**src/rtl/load_store_controller.sv**
```systemverilog
// Load/store sequencer: aligns and issues one or two memory beats per request,
// extends load data, and reports completion, misalignment or per-beat timeout.
module load_store_controller #(
  parameter int TIMEOUT = 15
) (
  input  logic        clk,
  input  logic        rst_n,
  input  logic        i_req,
  input  logic        i_rw,
  input  logic [1:0]  i_size,
  input  logic        i_sign_en,
  input  logic [31:0] i_addr,
  input  logic [31:0] i_wdata,
  input  logic [31:0] i_wdata_hi,
  output logic        o_busy,
  output logic        o_mem_mov,
  output logic        o_mem_rw,
  output logic [1:0]  o_mem_size,
  output logic [31:0] o_mem_addr,
  output logic [31:0] o_mem_wdata,
  input  logic        i_mem_moc,
  input  logic [31:0] i_mem_rdata,
  output logic [31:0] o_rdata,
  output logic [31:0] o_rdata_hi,
  output logic        o_done,
  output logic        o_fault,
  output logic [1:0]  o_fault_code
);

  typedef enum logic [2:0] {S_IDLE, S_BEAT0, S_BEAT1, S_RESP, S_FAULT} state_t;

  localparam logic [7:0] CNT_LAST = 8'(TIMEOUT - 1);

  state_t      r_state, w_next;
  logic        r_rw, r_sign;
  logic [1:0]  r_size;
  logic [31:0] r_addr, r_wdata, r_wdata_hi;
  logic [7:0]  r_cnt;
  logic [31:0] r_rdata, r_rdata_hi;
  logic        r_done, r_fault;
  logic [1:0]  r_fcode;

  logic        w_accept, w_misal, w_cap_lo, w_cap_hi, w_set_fc, w_in_beat, w_beat1;
  logic [1:0]  w_fc;

  function automatic logic [31:0] f_extend(input logic [31:0] raw, input logic [1:0] size,
                                           input logic sign);
    logic [31:0] v;
    v = raw;
    case (size)
      2'b00:   v[31:8]  = {24{sign & raw[7]}};
      2'b01:   v[31:16] = {16{sign & raw[15]}};
      default: v = raw;
    endcase
    return v;
  endfunction

  always_comb begin
    w_misal = 1'b0;
    case (i_size)
      2'b01:   w_misal = i_addr[0];
      2'b10:   w_misal = |i_addr[1:0];
      2'b11:   w_misal = |i_addr[2:0];
      default: w_misal = 1'b0;
    endcase
  end

  always_comb begin
    w_next   = r_state;
    w_accept = 1'b0;
    w_cap_lo = 1'b0;
    w_cap_hi = 1'b0;
    w_set_fc = 1'b0;
    w_fc     = r_fcode;
    case (r_state)
      S_IDLE: begin
        if (i_req) begin
          w_accept = 1'b1;
          if (w_misal) begin
            w_next   = S_FAULT;
            w_set_fc = 1'b1;
            w_fc     = 2'b01;
          end else begin
            w_next = S_BEAT0;
          end
        end
      end
      S_BEAT0, S_BEAT1: begin
        // A completion on the final counted cycle still wins over the timeout.
        if (i_mem_moc) begin
          w_cap_lo = r_rw && (r_state == S_BEAT0);
          w_cap_hi = r_rw && (r_state == S_BEAT1);
          w_next   = (r_state == S_BEAT0 && r_size == 2'b11) ? S_BEAT1 : S_RESP;
        end else if (r_cnt == CNT_LAST) begin
          w_next   = S_FAULT;
          w_set_fc = 1'b1;
          w_fc     = 2'b10;
        end
      end
      S_RESP, S_FAULT: w_next = S_IDLE;
      default:         w_next = S_IDLE;
    endcase
  end

  assign w_in_beat = (r_state == S_BEAT0) || (r_state == S_BEAT1);
  assign w_beat1   = (r_state == S_BEAT1);

  always_ff @(posedge clk or negedge rst_n) begin
    if (!rst_n) begin
      r_state    <= S_IDLE;
      r_rw       <= 1'b0;
      r_sign     <= 1'b0;
      r_size     <= 2'b00;
      r_addr     <= 32'd0;
      r_wdata    <= 32'd0;
      r_wdata_hi <= 32'd0;
      r_cnt      <= 8'd0;
      r_rdata    <= 32'd0;
      r_rdata_hi <= 32'd0;
      r_done     <= 1'b0;
      r_fault    <= 1'b0;
      r_fcode    <= 2'b00;
    end else begin
      r_state <= w_next;
      r_cnt   <= (w_in_beat && w_next == r_state) ? r_cnt + 8'd1 : 8'd0;
      if (w_accept) begin
        r_rw       <= i_rw;
        r_sign     <= i_sign_en;
        r_size     <= i_size;
        r_addr     <= i_addr;
        r_wdata    <= i_wdata;
        r_wdata_hi <= i_wdata_hi;
      end
      if (w_cap_lo) r_rdata <= f_extend(i_mem_rdata, r_size, r_sign);
      if (w_cap_hi) r_rdata_hi <= i_mem_rdata;
      if (w_set_fc) r_fcode <= w_fc;
      r_done  <= (r_state == S_RESP);
      r_fault <= (r_state == S_FAULT);
    end
  end

  // Memory command is derived from the latched request; the second beat of a double
  // targets the next word and carries the high data word.
  assign o_busy       = (r_state != S_IDLE);
  assign o_mem_mov    = w_in_beat;
  assign o_mem_rw     = r_rw;
  assign o_mem_size   = (r_size == 2'b11) ? 2'b10 : r_size;
  assign o_mem_addr   = r_addr + {29'd0, w_beat1, 2'b00};
  assign o_mem_wdata  = w_beat1 ? r_wdata_hi : r_wdata;
  assign o_rdata      = r_rdata;
  assign o_rdata_hi   = r_rdata_hi;
  assign o_done       = r_done;
  assign o_fault      = r_fault;
  assign o_fault_code = r_fcode;

endmodule

```
**config.mk**
```make
export PLATFORM = asap7
export DESIGN_NAME = load_store_controller
export DESIGN_NICKNAME = d
export VERILOG_FILES = /design/src/rtl/load_store_controller.sv
export SDC_FILE = /design/constraint.sdc
export NUM_CORES = 1
export LEC_CHECK = 0
export BUFFER_PORTS_ARGS = -buffer_cell BUFx2_ASAP7_75t_R
export CAP_MARGIN = 5
export CORE_ASPECT_RATIO = 1.75
export CORE_MARGIN = 1.2
export CORE_UTILIZATION = 54
export CORNER = TC
export CTS_CLUSTER_DIAMETER = 30
export DETAILED_ROUTE_END_ITERATION = 6
export PLACE_DENSITY_LB_ADDON = 0.3
export SYNTH_ARGS = -nofsm -noshare
export SYNTH_HDL_FRONTEND = slang
export SYNTH_SLANG_ARGS = --single-unit
```
**constraint.sdc**
```tcl
# times in ps, capacitances in fF
create_clock -name clk -period 470 [get_ports clk]
set_clock_uncertainty 15 [all_clocks]
set_input_delay 47 -clock clk [delete_from_list [all_inputs] [get_ports clk]]
set_output_delay 47 -clock clk [all_outputs]
set_load 0.5 [all_outputs]
```
==> impl_results.md, run 1 <==
- CTS tree: built
- First-pass GRT wire length: 5510 um
- DR WL/cell: 2.21 um
- Final hold viol count: 0
- Die area: 317 sq um
- Critical path peak fanout: 7
- M2 wire length: 1160 um
- Ports: 273
- VDD IR-drop max: 5.20 mV
- WS Path Type: flip-flop to primary output
- Post-route design area: 193 sq um
- Failing checks: setup timing
- Yosys cell types: 30
- Nets: 1831
- Path category of the worst min-delay check: input port to flip-flop
- Count leader, synth: DFFASRHQNx1
- GRT Total Usage: 0.138
- Synth area leaders: DFFASRHQNx1, AO21x1, NOR2x1, AND2x2, XOR2x2
- FF-to-FF End: r_wdata[14]$_DFFE_PN0P_
- Clk sinks: 179
- Syn Std Cell Area: 127 sq um
- Fillers: 827
- Worst r2r path cells: 6
- Setup violators final: 3
- Grt ovf: 0
- Max-slew headroom: 0.276
- CTS root buf: BUFx4
- #FFs+latches synth: 179
- Slew Limit Fails: 0
- R2r setup slk: 92 ps
- M3 WL: 2140 um
- Placed Area: 156 sq um
- Pre-antenna DRT Iters: 4
- Dpl hpwl: 2170 um
- Die Ht: 22.7 um
- RD Place Congestion: 0.570
- Antenna Nets Post-Route: 0
- Max-Cap Viols: 0
- RSZ-0062 raised after global routing: true
- Hold path depth: 4
- Worst Hold End: r_addr[2]$_DFFE_PN0P_
- Worst slew pin tran: 232 ps
- Worst-path clk slew: 17 ps
- Clock latency at the later pin of the worst-skew pair: 86 ps
- P&R area growth vs syn: 52.6%
- Ant. Diodes: 0
- # rows: 74
- Final wirelength: 4100 um
- Ys Warns: 1
- Register area share after synthesis: 0.536
- CP Launch Type: flip-flop
- Fmax: 2090 MHz
- Fin worst setup slack: -9.15 ps
- Arrival time of the worst setup path: 417 ps
- Post-synthesis cell count: 832
- Vias in the first global route: 10500
- Setup Total Neg Slack: -20.8 ps
- Post-synth top cells: DFFASRHQNx1, AO21x1, NOR2x1
- Initial core utilization: 0.551
- Leakage: 135 nW
- DR iter-0 viols: 407
- Dominant cell type by area after synthesis: DFFASRHQNx1
- PortBufs: 272
- Avg Inst Size Synth: 0.152 sq um
- Die Width: 14.0 um
- FF-to-FF Start: r_state[2]$_DFF_PN0_
- Largest net degree at the start of global routing: 100
- Via Count: 12000
- Fraction of layout instances using a drive strength above 1: 0.498
- Clock buffer depth: 2
- Hold Crit Start: i_addr[2]
- Pwr dens: 13800 nW/um^2
- Drc violations: 0
- Synth top area share: 0.536
- Main synth FF type: DFFASRHQNx1
- Core Area: 230 sq um
- Via-to-Cell Ratio: 6.46
- Fraction of registers with async set/reset: 1.00
- H-tree depth: 4
- M4 WL: 595 um
- Tmin final: 479 ps
- Cts bufs inserted: 17
- Outcome: finished with violations
- Required @ worst endpoint: 408 ps
- Setup crit end kind: primary output
- Final period utilization: 1.02
[through the flow]
step / utilization / setup WS [ps] / total power [mW] / hold WS [ps] / cells
2_1_floorplan: - / 101 / 1.64 / 10.8 / 1010
3_3_place_gp: 0.680 / 69.1 / 1.95 / 41.7 / 1392
3_5_place_dp: 0.680 / 64.3 / 1.97 / 42.0 / 1392
6_report: 0.841 / -9.15 / 2.66 / 4.67 / 1856
5_1_grt: 0.841 / -17.8 / 2.74 / 0.0433 / 1856
4_1_cts: 0.797 / -7.01 / 2.52 / -35.9 / 1721
[repair_timing]
item | 4_1_cts | 5_1_grt
hold buffers | 288 | 129
setup buffers | 9 | 6
pin swaps | 7 | 10
gates resized for setup | 3 | 2
hold endpoints to repair | 264 | 124
endpoints found under the setup margin | 12 | 8
[critical path, stage by stage, from the launching register on]
cell and delay [ps]:
DFFASRHQNx1 64, OR3x1 40, OR5x1 63, OR3x2 54, OR5x1 55, XOR2x2 36, BUFx3 16
[layer usage]
layer	GRT usage	share of wire	vias to the layer above
M7	0	0	-
M1	-	-	4255
M2	0.280	0.28	6295
M3	0.291	0.52	1257
M6	0	0	0
M4	0.0540	0.15	192
M5	0.0506	0.049	0
[sequential cells by signal (all words and copies together), names as in the netlist, 2 cells and up]
signal and count:
o_fault_code 2, o_rdata 32, o_rdata_hi 32, r_addr 32
r_cnt 8, r_size 2, r_state 3, r_wdata 32
r_wdata_hi 32
[area by class of cell]
cell class	instances	area, sq um	area share
tie	179	7.83	0.0405
multi-input combinational	518	51.3	0.265
clock buffer	26	4.78	0.0247
sequential	179	67.9	0.351
clock inverter	6	0.452	0.00234
inverter	83	3.63	0.0188
tap	148	4.32	0.0223
timing repair buffer	717	53.1	0.275
[power by group]
part / internal (mW) / switching, mW
clock: 0.211 / 0.166
combinational: 0.755 / 0.587
sequential: 0.743 / 0.199
[cells in the final DEF (no fill, tap or decap), types with 2 or more instances in the layout]
cell type / count
NOR2x1: 129
BUFx3: 27
OR4x1: 8
OR3x1: 16
INVx1: 83
BUFx2: 687
AND2x2: 58
AO32x1: 2
NAND2x1: 22
OAI21x1: 14
INVx3: 5
TIEHIx1: 179
XNOR2x2: 2
AOI21x1: 33
OA21x2: 3
AND3x1: 9
AOI22x1: 25
BUFx6f: 4
AND4x1: 6
DFFASRHQNx1: 179
BUFx10: 22
OR2x2: 6
AO21x1: 141
OR5x1: 8
XOR2x2: 28
[how the worst max path moves through the flow]
stage / end / cells after the start / slack [ps] / from
after CTS: o_mem_addr[31] / 6 / -7 / r_addr[2]$_DFFE_PN0P_
after global placement: o_mem_addr[26] / 6 / 69 / r_state[0]$_DFF_PN0_
after detailed placement: o_mem_addr[26] / 6 / 64 / r_state[0]$_DFF_PN0_
final: o_mem_addr[26] / 6 / -9 / r_state[1]$_DFF_PN0_
after floorplan: o_mem_addr[26] / 6 / 101 / r_addr[2]$_DFFE_PN0P_
after global routing: o_mem_addr[26] / 6 / -18 / r_state[1]$_DFF_PN0_
[logic make-up (layout without fill, tap and decap cells)]
logic type | count (synthesis) | count (layout) | share of synthesized area
AOI/OAI and AO/OA | 221 | 221 | 0.177
xor gates and xnor gates | 30 | 30 | 0.0380
other | 1 | 179 | 0.000345
buffers and inverters | 134 | 832 | 0.0590
DFF | 179 | 179 | 0.536
and+or+nand+nor | 267 | 267 | 0.190
Power figures use the tool's default switching activity.
==> run 2, diff against run 1 <==
- ABC_AREA: unset -> 1
==> impl_results.md, run 2 <==
- Vias in the first global route: 10800
- PortBufs: 272
- Clock share of power: 0.134
- Dpl cells: 1455
- Top routing layer in use: M7
- Syn Std Cell Area: 133 sq um
- RSZ-0062 raised after global routing: false
- Clock buffer depth: 2
- Cts bufs inserted: 17
- Ports: 273
- Dominant cell type by area after synthesis: DFFASRHQNx1
- Combinational fraction of design power: 0.517
- Die Width: 14.3 um
- CTS root buf: BUFx4
- Pre-antenna DRT Iters: 4
- Via-to-Cell Ratio: 6.36
- Critical path peak fanout: 150
- CTS tree: built
- H-tree depth: 4
- #FFs+latches synth: 179
- CP Launch Type: flip-flop
- Die area: 330 sq um
- RD Place Congestion: 0.593
- Dpl hpwl: 2270 um
- Final period utilization: 1.04
- P&R area growth vs syn: 47.3%
- Slowest CP cell: DFFASRHQNx1
- Post-synthesis cell count: 893
- Path category of the worst min-delay check: input port to flip-flop
- Setup Total Neg Slack: -338 ps
- Fraction of layout instances using a drive strength above 1: 0.511
- Failing checks: slew limit, setup timing
- Final wirelength: 3860 um
- First-pass GRT wire length: 5700 um
- Post-route design area: 196 sq um
- Post-synth top cells: DFFASRHQNx1, AO21x1, INVx1
- Required @ worst endpoint: 534 ps
- GRT Total Usage: 0.134
- Main synth FF type: DFFASRHQNx1
- Fin Hold WS: 4.85 ps
- Outcome: finished with violations
- Core Area: 242 sq um
- Combined area of the multi-input logic cells: 56.0 sq um
- Antenna Nets Post-Route: 0
- Worst slew pin tran: 500 ps
- Fmax: 2040 MHz
- Fin worst setup slack: -20.6 ps
- Yosys cell types: 34
- Initial core utilization: 0.550
- Setup crit end kind: flip-flop
- Max-Cap Viols: 0
- Pwr dens: 13300 nW/um^2
- VDD IR-drop max: 4.00 mV
- Worst-path cell chain: BUFx3 -> AND3x1 -> AND2x4 -> BUFx10 -> NOR2x1 -> AO21x1 -> BUFx2
- Most common cell after layout, fill and taps aside: BUFx2
- Slew Limit Fails: 100
- Register area share after synthesis: 0.511
- Sw Ratio: 0.359
- Pre-CTS setup slack: 111 ps
- CP peak stage delay: 80 ps
- Leakage: 134 nW
- Arrival time of the worst setup path: 555 ps
- M3 WL: 2020 um
- Seq pwr share: 0.350
- DR iter-0 viols: 336
- Finished Layout Cells: 1876
- Max-slew headroom: -0.563
- Drc violations: 0
- Tmin final: 491 ps
- Clock latency at the later pin of the worst-skew pair: 86 ps
- Avg Inst Size Synth: 0.149 sq um
- Final hold viol count: 0
- Die Ht: 23.2 um
- Worst-path clk slew: 17 ps
- M4 WL: 567 um
- Switch Pwr: 0.937 mW
- Fillers: 926
- Sequential cell area: 67.9 sq um
- Ant. Diodes: 0
- Finished Core Util: 0.810
- Setup violators final: 32
- Grt ovf: 0
- Nets: 1847
- Ys Warns: 1
- Internal power: 1.67 mW
- Clk sinks: 179
- M2 wire length: 1150 um
- Count leader, synth: DFFASRHQNx1
- # rows: 76
- Synth area leaders: DFFASRHQNx1, AO21x1, NOR2x1, AND2x2, INVx1
- Most frequent cells in the layout: BUFx2, DFFASRHQNx1, TIEHIx1
- WS Path Type: flip-flop to flip-flop
- DR WL/cell: 2.06 um
- Placed Area: 162 sq um
- Largest net degree at the start of global routing: 151
- Total power: 2.61 mW
- Synth top area share: 0.511
- Via Count: 11900
- Fraction of registers with async set/reset: 1.00
## run 2: final cells by class
class / count / area share
tap: 152 / 0.0226
inverter: 114 / 0.0261
clock buffer: 24 / 0.0212
sequential: 179 / 0.347
timing repair buffer: 671 / 0.255
clock inverter: 8 / 0.00313
tie: 179 / 0.0400
multi-input combinational: 549 / 0.286
## run 2: worst paths after layout
| check | start | end | slack (ps) | cells after the start |
|---|---|---|---|---|
| hold reg to reg | o_fault_code[1]$_DFFE_PN0P_ | o_fault_code[1]$_DFFE_PN0P_ | 42 | 1 |
| max in group asynchronous | rst_n | r_wdata[0]$_DFFE_PN0P_ | 319 | 6 |
| setup reg to reg | r_state[2]$_DFF_PN0_ | r_wdata[13]$_DFFE_PN0P_ | -21 | 7 |
| min in group asynchronous | rst_n | o_rdata_hi[5]$_DFFE_PN0P_ | 19 | 5 |
| hold / removal | i_mem_rdata[17] | o_rdata[17]$_DFFE_PN0P_ | 5 | 4 |
| setup / recovery | r_state[2]$_DFF_PN0_ | r_wdata[13]$_DFFE_PN0P_ | -21 | 7 |
## run 2: critical path, delay by kind of cell, from the launching register on
kind,cells,cell delay (ps)
buffers and inverters,3,89
DFF,1,80
AOI/OAI and AO/OA,1,34
and+or+nand+nor,3,110
## run 2: per-layer routing
layer | global-route usage | vias up
M1 | - | 4313
M2 | 0.272 | 6308
M3 | 0.287 | 1180
M4 | 0.0607 | 134
M5 | 0.0351 | 2
M6 | 0 | 2
M7 | 0 | -
## run 2: kinds of logic (layout without fill, tap and decap cells)
kind of cell / after synthesis / count (layout) / synth area share
compound gates: 218 / 218 / 0.168
xor+xnor: 34 / 34 / 0.0410
buf+inv: 164 / 817 / 0.0680
flops: 179 / 179 / 0.511
other cells: 1 / 179 / 0.000329
simple gates: 297 / 297 / 0.212
## run 2: timing repair
item | 4_1_cts | 5_1_grt
hold endpoints to repair | 267 | 108
setup endpoints to repair | 0 | 24
hold buffers | 299 | 86
setup buffers | 0 | 3
gates resized for setup | 0 | 1
## run 2: power groups by stage
| stage | registers [mW] | logic (mW) | clock network (mW) |
|---|---|---|---|
| 6_report | 0.912 | 1.35 | 0.349 |
| 5_1_grt | 0.921 | 1.40 | 0.364 |
| 4_1_cts | 0.903 | 1.28 | 0.349 |
| 3_5_place_dp | 0.912 | 1.12 | 0 |
| 3_3_place_gp | 0.909 | 1.11 | 0 |
| 2_1_floorplan | 0.889 | 0.821 | 0 |
